File: src/rtl/alu_pkg.sv
// alu_pkg: op codes, FSM states and byte width shared by the 16-bit sequencer
package alu_pkg;
  localparam int BYTE_W = 8;
  localparam logic [2:0] OP_ADD = 3'b000;
  localparam logic [2:0] OP_AND = 3'b001;
  localparam logic [2:0] OP_OR  = 3'b010;
  localparam logic [2:0] OP_XOR = 3'b011;
  typedef enum logic [2:0] {IDLE, LO, HI, FIX, DONE} state_t;
  function automatic logic is_legal(input logic [2:0] op);
    return !op[2];
  endfunction
endpackage

File: src/rtl/alu16_sequencer.sv
// alu16_sequencer: runs 16-bit ops through an external 8-bit ALU, low byte, high byte, then a carry fix-up pass
module alu16_sequencer
  import alu_pkg::*;
(
  input  logic              clk,
  input  logic              reset,
  input  logic              req_valid,
  output logic              req_ready,
  input  logic [2:0]        req_op,
  input  logic [15:0]       req_a,
  input  logic [15:0]       req_b,
  output logic              rsp_valid,
  input  logic              rsp_ready,
  output logic [15:0]       rsp_result,
  output logic              rsp_carry,
  output logic              rsp_zero,
  output logic              rsp_err,
  output logic [BYTE_W-1:0] alu_a,
  output logic [BYTE_W-1:0] alu_b,
  output logic [2:0]        alu_code,
  input  logic [BYTE_W-1:0] alu_out,
  input  logic              alu_carry,
  input  logic              alu_zero
);
  state_t state, state_n;
  logic [2:0] op;
  logic [BYTE_W-1:0] a_hi, b_hi, lo;
  logic lo_carry, hi_carry, accept, need_fix, unused;
  assign unused = alu_zero;
  assign req_ready = state == IDLE;
  assign rsp_valid = state == DONE;
  assign accept = req_valid && req_ready;
  assign need_fix = op == OP_ADD && lo_carry;
  always_comb begin
    state_n = state;
    state_n = state == IDLE ? (accept ? (is_legal(req_op) ? LO : DONE) : IDLE) :
              state == LO   ? HI :
              state == HI   ? (need_fix ? FIX : DONE) :
              state == FIX  ? DONE :
              (rsp_ready ? IDLE : DONE);
  end
  always_ff @(posedge clk)
    state <= reset ? IDLE : state_n;
  // alu_* are registered so the ALU sees stable operands for the whole pass
  always_ff @(posedge clk) begin
    if (reset) begin
      op <= OP_ADD;
      a_hi <= '0;
      b_hi <= '0;
      lo <= '0;
      lo_carry <= 1'b0;
      hi_carry <= 1'b0;
      alu_a <= '0;
      alu_b <= '0;
      alu_code <= OP_ADD;
      rsp_result <= '0;
      rsp_carry <= 1'b0;
      rsp_zero <= 1'b0;
      rsp_err <= 1'b0;
    end else begin
      case (state)
        IDLE: if (accept) begin
          if (is_legal(req_op)) begin
            op <= req_op;
            a_hi <= req_a[15:8];
            b_hi <= req_b[15:8];
            alu_a <= req_a[7:0];
            alu_b <= req_b[7:0];
            alu_code <= req_op;
            rsp_err <= 1'b0;
          end else begin
            rsp_result <= '0;
            rsp_carry <= 1'b0;
            rsp_zero <= 1'b1;
            rsp_err <= 1'b1;
          end
        end
        LO: begin
          lo <= alu_out;
          lo_carry <= alu_carry;
          alu_a <= a_hi;
          alu_b <= b_hi;
        end
        HI: begin
          hi_carry <= alu_carry;
          if (need_fix) begin
            alu_a <= alu_out;
            alu_b <= 8'h01;
            alu_code <= OP_ADD;
          end else begin
            rsp_result <= {alu_out, lo};
            rsp_carry <= op == OP_ADD && alu_carry;
            rsp_zero <= {alu_out, lo} == 16'h0000;
          end
        end
        FIX: begin
          rsp_result <= {alu_out, lo};
          rsp_carry <= hi_carry | alu_carry;
          rsp_zero <= {alu_out, lo} == 16'h0000;
        end
        default: ;
      endcase
    end
  end
endmodule

File: config.mk
export PLATFORM = ihp-sg13g2
export DESIGN_NAME = alu16_sequencer
export DESIGN_NICKNAME = d
export VERILOG_FILES = /design/src/rtl/alu_pkg.sv /design/src/rtl/alu16_sequencer.sv
export SDC_FILE = /design/constraint.sdc
export NUM_CORES = 1
export LEC_CHECK = 0
export BUFFER_PORTS_ARGS = -buffer_cell sg13g2_buf_2
export CAP_MARGIN = 10
export CORE_ASPECT_RATIO = 0.8
export CORE_MARGIN = 20
export CORE_UTILIZATION = 55
export CTS_CLUSTER_DIAMETER = 50
export CTS_CLUSTER_SIZE = 4
export DETAILED_ROUTE_END_ITERATION = 10
export GPL_TIMING_DRIVEN = 0
export PLACE_DENSITY = 0.82
export SLEW_MARGIN = 20
export SYNTH_ARGS = -nofsm -noshare
export SYNTH_HDL_FRONTEND = slang
export SYNTH_SLANG_ARGS = --single-unit
File: constraint.sdc
create_clock -name clk -period 1.69 [get_ports clk]
set_clock_uncertainty 0.2 [all_clocks]
set_input_delay 0.0845 -clock clk [delete_from_list [all_inputs] [get_ports clk]]
set_output_delay 0.0845 -clock clk [all_outputs]
set_load 0.02 [all_outputs]
==> results.cfg, run 1 <==
[grt]
global_route.overflow_total = 0
grt_usage = 0.1141
grt_pass1_wl_mm = 27.69
first_global_vias = 4082
antenna_found_initial = 0
grt_max_degree = 17

[cts]
h-tree-depth = 4
cts_tree = built
clockBufferDepth = 2
cts.root.buffer_cell = buf_4
clock-sinks = 68
cts.clk_slew.worst_paths_ns = 0.03
clk-insertion-delay-late_ns = 0.34
cts_inserted_buffers = 17

[detailed_routing]
drt_iter0_markers = 421
wl_metal4_mm = 1.741
wl_metal2_mm = 8.934
vias = 4124
dr.pass1.iters = 4
wl_metal3_mm = 8.410
drt_wl_total_mm = 19.13
routed_via_density = 6.101
drt.antenna.violating_nets = 0
avgRoutedWirePerCell_um = 28.29
drc = 0

[outcome]
status = finished, violations left
failed_checks = max-fanout violations

[sta]
fin_setup_tns_ns = 0
fmax_ghz = 0.6058
drv_fanout = 1
hold_viol = 0
setup-violations-final = 0
fin_crit_sh = 0.9767
fin_crit_ns = 1.651
worst_slew_pin_slew_ns = 0.2344
slew_headroom = 0.9065
report.final.slew_viol_count = 0
fin_ws_ns = 0.03937

[power]
power_mw = 4.025
p_per_area_nw_per_um2 = 430.0
p_leak_nw = 178.7
ir_drop_v = 0.008296

[yosys]
synth_top_area_frac = 0.5200
synth_area_um2 = 6407
synthCells = 404
synth_area_leaders = dfrbpq_1 (52%), a21oi_1 (9.6%), nand2_1 (6.8%)
ys_seq_area_frac = 0.5200
yosysWarningCount = 1
synth_cell_types = 30
avgSynthCellArea_um2 = 15.86
synth-seq-cells = 68
synth_top_area_cell = dfrbpq_1

[die]
n_tap_cell = 0
core_area_um2 = 10930
rows = 24
io-pin-count = 89
die-area_um2 = 21940
die_h_um = 136.5
start_util = 0.5862
die_w_um = 160.7

[setup_path]
slowest_stage = dfrbpq_1
path_buf_inv = 7
path_max_fanout = 8
path_cells = buf_8 > buf_4 > nor2_2 > buf_8 > buf_8 > nand4_1 > buf_4 > buf_4 > buf_8 > a221oi_1 > nor3_1
path_common_cell = buf_8
critPathTopFamily = buffers and inverters
end_kind = flop
worstPathArrival_ns = 1.66
start_kind = flop
required_ns = 1.70
crit_path_max_incr_delay_ns = 0.19
critical_path_class = flop to flop

[cells_and_area]
multi_input_area_um2 = 2524
drive_gt1_frac = 0.2160
insertedDiodeCount = 0
num-nets-final = 715
syn_to_final_growth_pct = 46.11
fillCellCount = 369
final_area_um2 = 9360
regArea_um2 = 3331

[placement]
placed_area_um2 = 7947
port_buffers = 85
gp_congestion = 0.5228
dp_hpwl_mm = 12.98
pre_cts_ws_ns = -0.3225

[run]
maxCapViolations = 0

[hold_path]
hp-class = primary input to flop
## repair_timing
action,in CTS,in global routing
setup buffers,0,3
hold endpoints to repair,60,0
gates resized for setup,20,16
setup endpoints to repair,39,41
gates cloned,0,0
pin swaps,1,3
hold buffers,49,0
## path summary, 6_finish.rpt
path,startpoint,endpoint,slack (ns),cells after the start
worst min register to register,alu_b[5],alu_b[5],0.10,2
worst max-delay path,state[2],alu_a[6],0.04,11
worst max register to register,state[2],alu_a[6],0.04,11
worst min-delay path,req_a[13],a_hi[5],0.09,4
## where the power goes
| part | total [mW] | switching [mW] | internal (mW) |
|---|---|---|---|
| Combinational | 0.505 | 0.272 | 0.232 |
| Clock | 1.22 | 0.489 | 0.735 |
| Sequential | 2.30 | 0.0271 | 2.27 |
## metrics by stage
| step | cells | hold WS [ns] | utilization |
|---|---|---|---|
| 6_report | 676 | 0.08734 | 0.8564 |
| 5_1_grt | 676 | 0.06977 | 0.8564 |
| 4_1_cts | 673 | 0.08710 | 0.8474 |
| 3_5_place_dp | 595 | 0.05935 | 0.7271 |
| 3_3_place_gp | 556 | 0.05563 | 0.7012 |
| 2_1_floorplan | 471 | -0.009743 | - |
## placed cells by master, fill, tap and decap left out, types with 17 or more instances in the layout
master / instances
nand3_1: 27
a221oi_1: 18
a21oi_1: 68
buf_8: 21
dlygate4sd3_1: 49
nor3_1: 17
inv_1: 40
o21ai_1: 26
buf_2: 98
buf_4: 19
buf_1: 45
tiehi: 68
dfrbpq_1: 68
nand2_1: 60
## cells by family (layout without fill, tap and decap cells)
| family | after synthesis | count (layout) | share of synthesized area |
|---|---|---|---|
| buf+inv | 67 | 272 | 0.08610 |
| simple gates | 143 | 143 | 0.1957 |
| flops | 68 | 68 | 0.5200 |
| other cells | 2 | 69 | 0.002266 |
| compound gates | 124 | 124 | 0.1959 |
## synth_stat cells (all sizes together)
master  instances
nor2b           2
and4            1
a21o            2
nand2          60
tielo           1
nand3b          7
nand4           2
and2            1
dfrbpq         68
nor3           19
tiehi           1
nor2            7
buf            39
nand2b          8
or2             2
or4             2
a221oi         18
inv            28
o21ai          26
nor4            5
a21oi          70
a22oi           8
nand3          27
## area by class of cell
type                            instances  share of cell area
Buffer                                 39             0.04303
Clock inverter                         12            0.006978
Timing Repair Buffer                  176              0.2128
Clock buffer                           17             0.04187
Tie cell                               69             0.05350
Inverter                               28             0.01628
Multi-Input combinational cell        267              0.2696
Sequential cell                        68              0.3559
## worst register-to-register path: stages (launching register included)
cell and delay [ns]:
dfrbpq_1 0.19, buf_8 0.08, buf_4 0.09, nor2_2 0.11, buf_8 0.10, buf_8 0.08, nand4_1 0.12, buf_4 0.11
buf_4 0.10, buf_8 0.09, a221oi_1 0.19, nor3_1 0.07
## state kept, by name, summed over array words and instances (netlist names)
name	count
alu_a	8
rsp_zero	1
lo	8
rsp_carry	1
alu_b	8
rsp_result	16
op	2
lo_carry	1
rsp_err	1
hi_carry	1
b_hi	8
state	3
a_hi	8
alu_code	2
## metal layers
layer   vias up  track usage  share of wire
Metal5        -            0         0.0020
Metal4       11     0.007997          0.091
Metal3      271       0.1828           0.44
Metal2     1908       0.2805           0.47
Metal1     1934            -              -
Power figures use the tool's default switching activity.
==> run 2, diff against run 1 <==
Settings changed: SETUP_SLACK_MARGIN set to 0.15.
==> run 2 against run 1 <==
  * The run still ends with max-fanout violations unresolved
  * Die area unchanged
  * First-iteration DRC count up 61%
  * Combinational power up 14%
  * Clock-buffer cell count unchanged
  * Via count up 16%
  * Critical endpoint unchanged
  * Highest routed layer unchanged
==> results.cfg, run 2 (synthesized netlist as in run 1, its figures left out) <==
[sta]
fin_crit_ns = 1.666
setup-violations-final = 0
hold_ws_ns = 0.09732
fmax_ghz = 0.6001
rsz0062_at_grt = true
worst_slew_pin_slew_ns = 0.2581
report.final.slew_viol_count = 0
hold_viol = 0
fin_setup_tns_ns = 0
fin_crit_sh = 0.9860
slew_headroom = 0.8971
drv_fanout = 1

[detailed_routing]
drt.antenna.violating_nets = 0
wl_metal2_mm = 10.16
routed_via_density = 6.916
wl_metal4_mm = 3.679
vias = 4793
drt_iter0_markers = 677
avgRoutedWirePerCell_um = 34.22
wl_metal3_mm = 9.492
dr.pass1.iters = 6
drc = 0
drt_wl_total_mm = 23.71

[setup_path]
critical_path_class = flop to flop
path_buf_inv = 5
worstPathArrival_ns = 1.68
slowest_stage = a221oi_1
crit_path_max_incr_delay_ns = 0.28
path_cells = buf_4 > buf_4 > or2_1 > a21o_1 > buf_2 > buf_4 > buf_2 > a221oi_1 > nor3_1
start_kind = flop
path_common_cell = buf_4
path_max_fanout = 8
required_ns = 1.70
end_kind = flop
critPathTopFamily = buffers and inverters
critPathLaunch = state[1]
r2r-start = state[1]

[die]
die_h_um = 136.5
start_util = 0.5862
n_tap_cell = 0
core_area_um2 = 10930
die-area_um2 = 21940
rows = 24
die_w_um = 160.7
io-pin-count = 89

[cts]
cts_tree = built
cts_inserted_buffers = 17
cts.clk_slew.worst_paths_ns = 0.03
clock-sinks = 68
cts.root.buffer_cell = buf_4
clk-insertion-delay-late_ns = 0.34
h-tree-depth = 4
clockBufferDepth = 2

[power]
switchingPower_uw = 869.4
p_sw_frac = 0.2100
seqPwrFrac = 0.556
p_leak_nw = 172.9
pwr-share-clk = 0.304
power_frac_comb = 0.140
p_per_area_nw_per_um2 = 415.1
p_int_mw = 3.270
ir_drop_v = 0.007092
power_mw = 4.140

[hold_path]
min_from = req_a[13]
hp-class = primary input to flop

[cells_and_area]
regMostFlops = rsp_result
layout_commonest_cell = buf_2
instances_no_fill = 693
final_core_util = 0.9124
insertedDiodeCount = 0
layout_common_cells = buf_2 (102), tiehi (68), dfrbpq_1 (67)
drive_gt1_frac = 0.2424
syn_to_final_growth_pct = 55.65
largest_register_ffs = 16
num-nets-final = 732

[grt]
first_global_vias = 4230
antenna_found_initial = 0
grt_usage = 0.1226
global_route.overflow_total = 0
grt_pass1_wl_mm = 29.62
grt_max_degree = 17

[outcome]
status = finished, violations left
failed_checks = max-fanout violations

[placement]
dp_cells = 595
gp_congestion = 0.5228
dp_hpwl_mm = 12.98
port_buffers = 85

[run]
maxCapViolations = 0
## run 2: worst register-to-register path, delay by kind of cell (launching register included)
| kind | cells | stage delay [ns] |
|---|---|---|
| simple gates | 2 | 0.24 |
| flops | 1 | 0.17 |
| buf+inv | 5 | 0.52 |
| compound gates | 2 | 0.41 |
## run 2: cell type report
class	count	area [µm²]
sequential	68	3333
multi-input combinational	267	2562
timing repair buffer	193	2426
fill	257	958.0
buffer	39	540.7
tie	69	500.8
clock buffer	17	391.9
inverter	28	152.4
clock inverter	12	65.32
## run 2: per-stage QoR
stage	area [µm²]	setup slack (ns)
6_report	9972	0.02373
3_3_place_gp	7664	0.3348
2_1_floorplan	6893	0.4719
3_5_place_dp	7947	-0.3225
5_1_grt	9972	0.01759
4_1_cts	9468	0.1514
## run 2: worst paths after layout
path,endpoint,slack [ns],cells after the start
max,alu_a[6],0.02,9
min,a_hi[5],0.1,4
max reg2reg,alu_a[6],0.02,9
min reg2reg,a_hi[3],0.11,2
## run 2: repair_timing
item / 4_1_cts / 5_1_grt
hold buffers: 48 / 0
hold endpoints to repair: 60 / 0
gates resized for setup: 47 / 43
setup buffers: 2 / 19
pin swaps: 6 / 28
endpoints found under the setup margin: 49 / 57
## run 2: metal layers
layer / global-route usage / share of wire
Metal5: 0 / 0.016
Metal4: 0.01534 / 0.16
Metal3: 0.1888 / 0.40
Metal2: 0.3047 / 0.43
## run 2: power groups by stage
stage	clock network, mW	logic (mW)	registers [mW]
2_1_floorplan	0	0.208	2.33
3_3_place_gp	0	0.359	2.32
3_5_place_dp	0	0.388	2.32
4_1_cts	1.21	0.486	2.30
5_1_grt	1.31	0.603	2.31
6_report	1.26	0.578	2.30
==> run 3, diff against run 2 <==
Settings changed: ABC_AREA set to 1, SETUP_SLACK_MARGIN 0.15 to not set.
==> run 3 against run 2 <==
  * The run still ends with max-fanout violations unresolved
  * Wire length down 31%
  * Sequential cell count stayed put
  * Worst setup slack better by 0.077 ns
  * Sequential share of layout area is 2.6 points higher
  * Cell area down 7.1%
  * Largest power group unchanged
  * Critical path type unchanged
==> results.cfg, run 3 <==
[yosys]
synthCells = 471
synth_ff_type = dfrbpq_1
synth_xor_area_frac = 0
synthMuxAreaShare = 0
ys_seq_area_frac = 0.5063
synth_most_common_cell = nand2_1
synth_top_area_frac = 0.5063
synth-seq-cells = 68
synth_compound_area_frac = 0.1034
yosysWarningCount = 1
synth_area_leaders = dfrbpq_1 (51%), nand2_1 (12%), nor2_1 (7.5%)
yosys.area_share.simple = 0.2970
avgSynthCellArea_um2 = 13.97
synth_comb_area_leader = simple AND/OR/NAND/NOR gates
synth_area_um2 = 6579
synth_commonest_cells = nand2_1 (113), dfrbpq_1 (68), nor2_1 (68)
synth_cell_types = 21
synth_top_area_cell = dfrbpq_1

[placement]
gp_congestion = 0.5326
dp_cells = 648
port_buffers = 86
dp_hpwl_mm = 11.59

[cells_and_area]
num-nets-final = 763
syn_to_final_growth_pct = 40.79
instances_no_fill = 724
insertedDiodeCount = 0
layout_common_cells = nand2_1 (113), buf_2 (97), tiehi (68)
regMostFlops = rsp_result
layout_commonest_cell = nand2_1
largest_register_ffs = 16
drive_gt1_frac = 0.2044
final_core_util = 0.8039

[setup_path]
path_cells = inv_4 > buf_2 > nand3_1 > nor2_2 > inv_1 > nand2_1 > a21oi_1 > dlygate4sd3_1
end_kind = flop
critPathTopFamily = buffers and inverters
crit_path_max_incr_delay_ns = 0.38
r2r_slack_ns = 0.10
slowest_stage = dlygate4sd3_1
path_buf_inv = 4
required_ns = 1.71
path_max_fanout = 8
worstPathArrival_ns = 1.61
start_kind = flop
critical_path_class = flop to flop

[outcome]
failed_checks = max-fanout violations
status = finished, violations left

[sta]
worst_slew_pin_slew_ns = 0.2478
report.final.slew_viol_count = 0
fmax_ghz = 0.6292
fin_crit_sh = 0.9404
hold_viol = 0
setup-violations-final = 0
drv_fanout = 1
slew_headroom = 0.9012
hold_ws_ns = 0.05545
rsz0062_at_grt = false
fin_crit_ns = 1.589

[cts]
cts.root.buffer_cell = buf_4
clock-sinks = 68
h-tree-depth = 4
post-cts-setup-buffer-count = 0
clockBufferDepth = 2
cts_inserted_buffers = 17
clk-insertion-delay-late_ns = 0.34
cts_tree = built
cts.clk_slew.worst_paths_ns = 0.03

[detailed_routing]
drt.antenna.violating_nets = 0
wl_metal4_um = 966
avgRoutedWirePerCell_um = 22.74
routed_via_density = 5.213
dr.pass1.iters = 4
wl_metal2_mm = 8.326
drc = 0
drt_wl_total_mm = 16.46
drt_iter0_markers = 363
vias = 3774
wl_metal3_mm = 7.170

[grt]
grt_max_degree = 17
grt_pass1_wl_mm = 25.25
first_global_vias = 3831
global_route.overflow_total = 0
antenna_found_initial = 0
grt_usage = 0.1006

[die]
die-area_um2 = 22370
rows = 25
die_h_um = 137.8
start_util = 0.5710
n_tap_cell = 0
die_w_um = 162.3
io-pin-count = 89
core_area_um2 = 11520

[power]
p_leak_nw = 210.6
ir_drop_v = 0.006256
p_per_area_nw_per_um2 = 466.9

[hold_path]
hp-class = primary input to flop

[run]
maxCapViolations = 0
## run 3: changes by cell type after synthesis, sizes merged, moves of 8 or more
cell and change:
nand2 +55, nand2b -8, nor3 -17, nor2b +17, a21oi -26, inv +29, nor2 +76, buf -17
a221oi -18, a22oi -8
## run 3: cells by family (layout without fill, tap and decap cells)
| family | after synthesis | count (layout) |
|---|---|---|
| AO/OA/AOI/OAI | 75 | 75 |
| buffers and inverters | 79 | 265 |
| flip-flops | 68 | 68 |
| other | 2 | 69 |
| AND/OR/NAND/NOR | 247 | 247 |
## run 3: report_power, final
group | switching, mW | internal [mW]
Sequential | 0.0546 | 2.36
Clock | 0.487 | 0.734
Combinational | 0.384 | 0.301
## run 3: worst register-to-register path, stage by stage (launching register included)
cell and delay, ns:
dfrbpq_2 0.24, inv_4 0.04, buf_2 0.12, nand3_1 0.15, nor2_2 0.13, inv_1 0.09, nand2_1 0.05, a21oi_1 0.06
dlygate4sd3_1 0.38
## run 3: final cells by class
cell class | instances | area [µm²]
Clock buffer | 17 | 391.9
Buffer | 22 | 277.6
Multi-Input combinational cell | 322 | 2638
Tie cell | 69 | 500.8
Fill cell | 482 | 2259
Inverter | 57 | 321.1
Clock inverter | 12 | 65.32
Sequential cell | 68 | 3333
Timing Repair Buffer | 157 | 1735
## run 3: repair_timing
action	in CTS	in global routing
hold endpoints to repair	62	0
pin swaps	0	1
hold buffers	48	0
cloned	0	0
setup endpoints to repair	19	31
resized for setup	5	4
## run 3: worst paths after layout
path                            depth (start not counted)        to     start
worst min-delay path                                    3  state[1]     reset
worst max-delay path                                    8  state[2]  state[0]
worst max register to register                          8  state[2]  state[0]
worst min register to register                          2   a_hi[7]   a_hi[7]
## run 3: per-stage QoR
stage / area (µm²) / setup WS [ns] / power, mW / TNS, ns
floorplan: 7065 / 0.4871 / 2.797 / 0
global placement: 7845 / 0.3172 / 2.989 / 0
detailed placement: 8020 / -0.1685 / 3.029 / -1.159
CTS: 9272 / 0.02130 / 4.311 / 0
global route: 9263 / 0.002664 / 4.469 / 0
finish: 9263 / 0.1007 / 4.325 / 0
## run 3: layer usage
| layer | GRT usage | share of wire | vias to the layer above |
|---|---|---|---|
| Metal4 | 0.003434 | 0.059 | 0 |
| Metal3 | 0.1577 | 0.44 | 147 |
| Metal1 | - | - | 1944 |
| Metal5 | 0 | 0 | - |
| Metal2 | 0.2523 | 0.51 | 1683 |
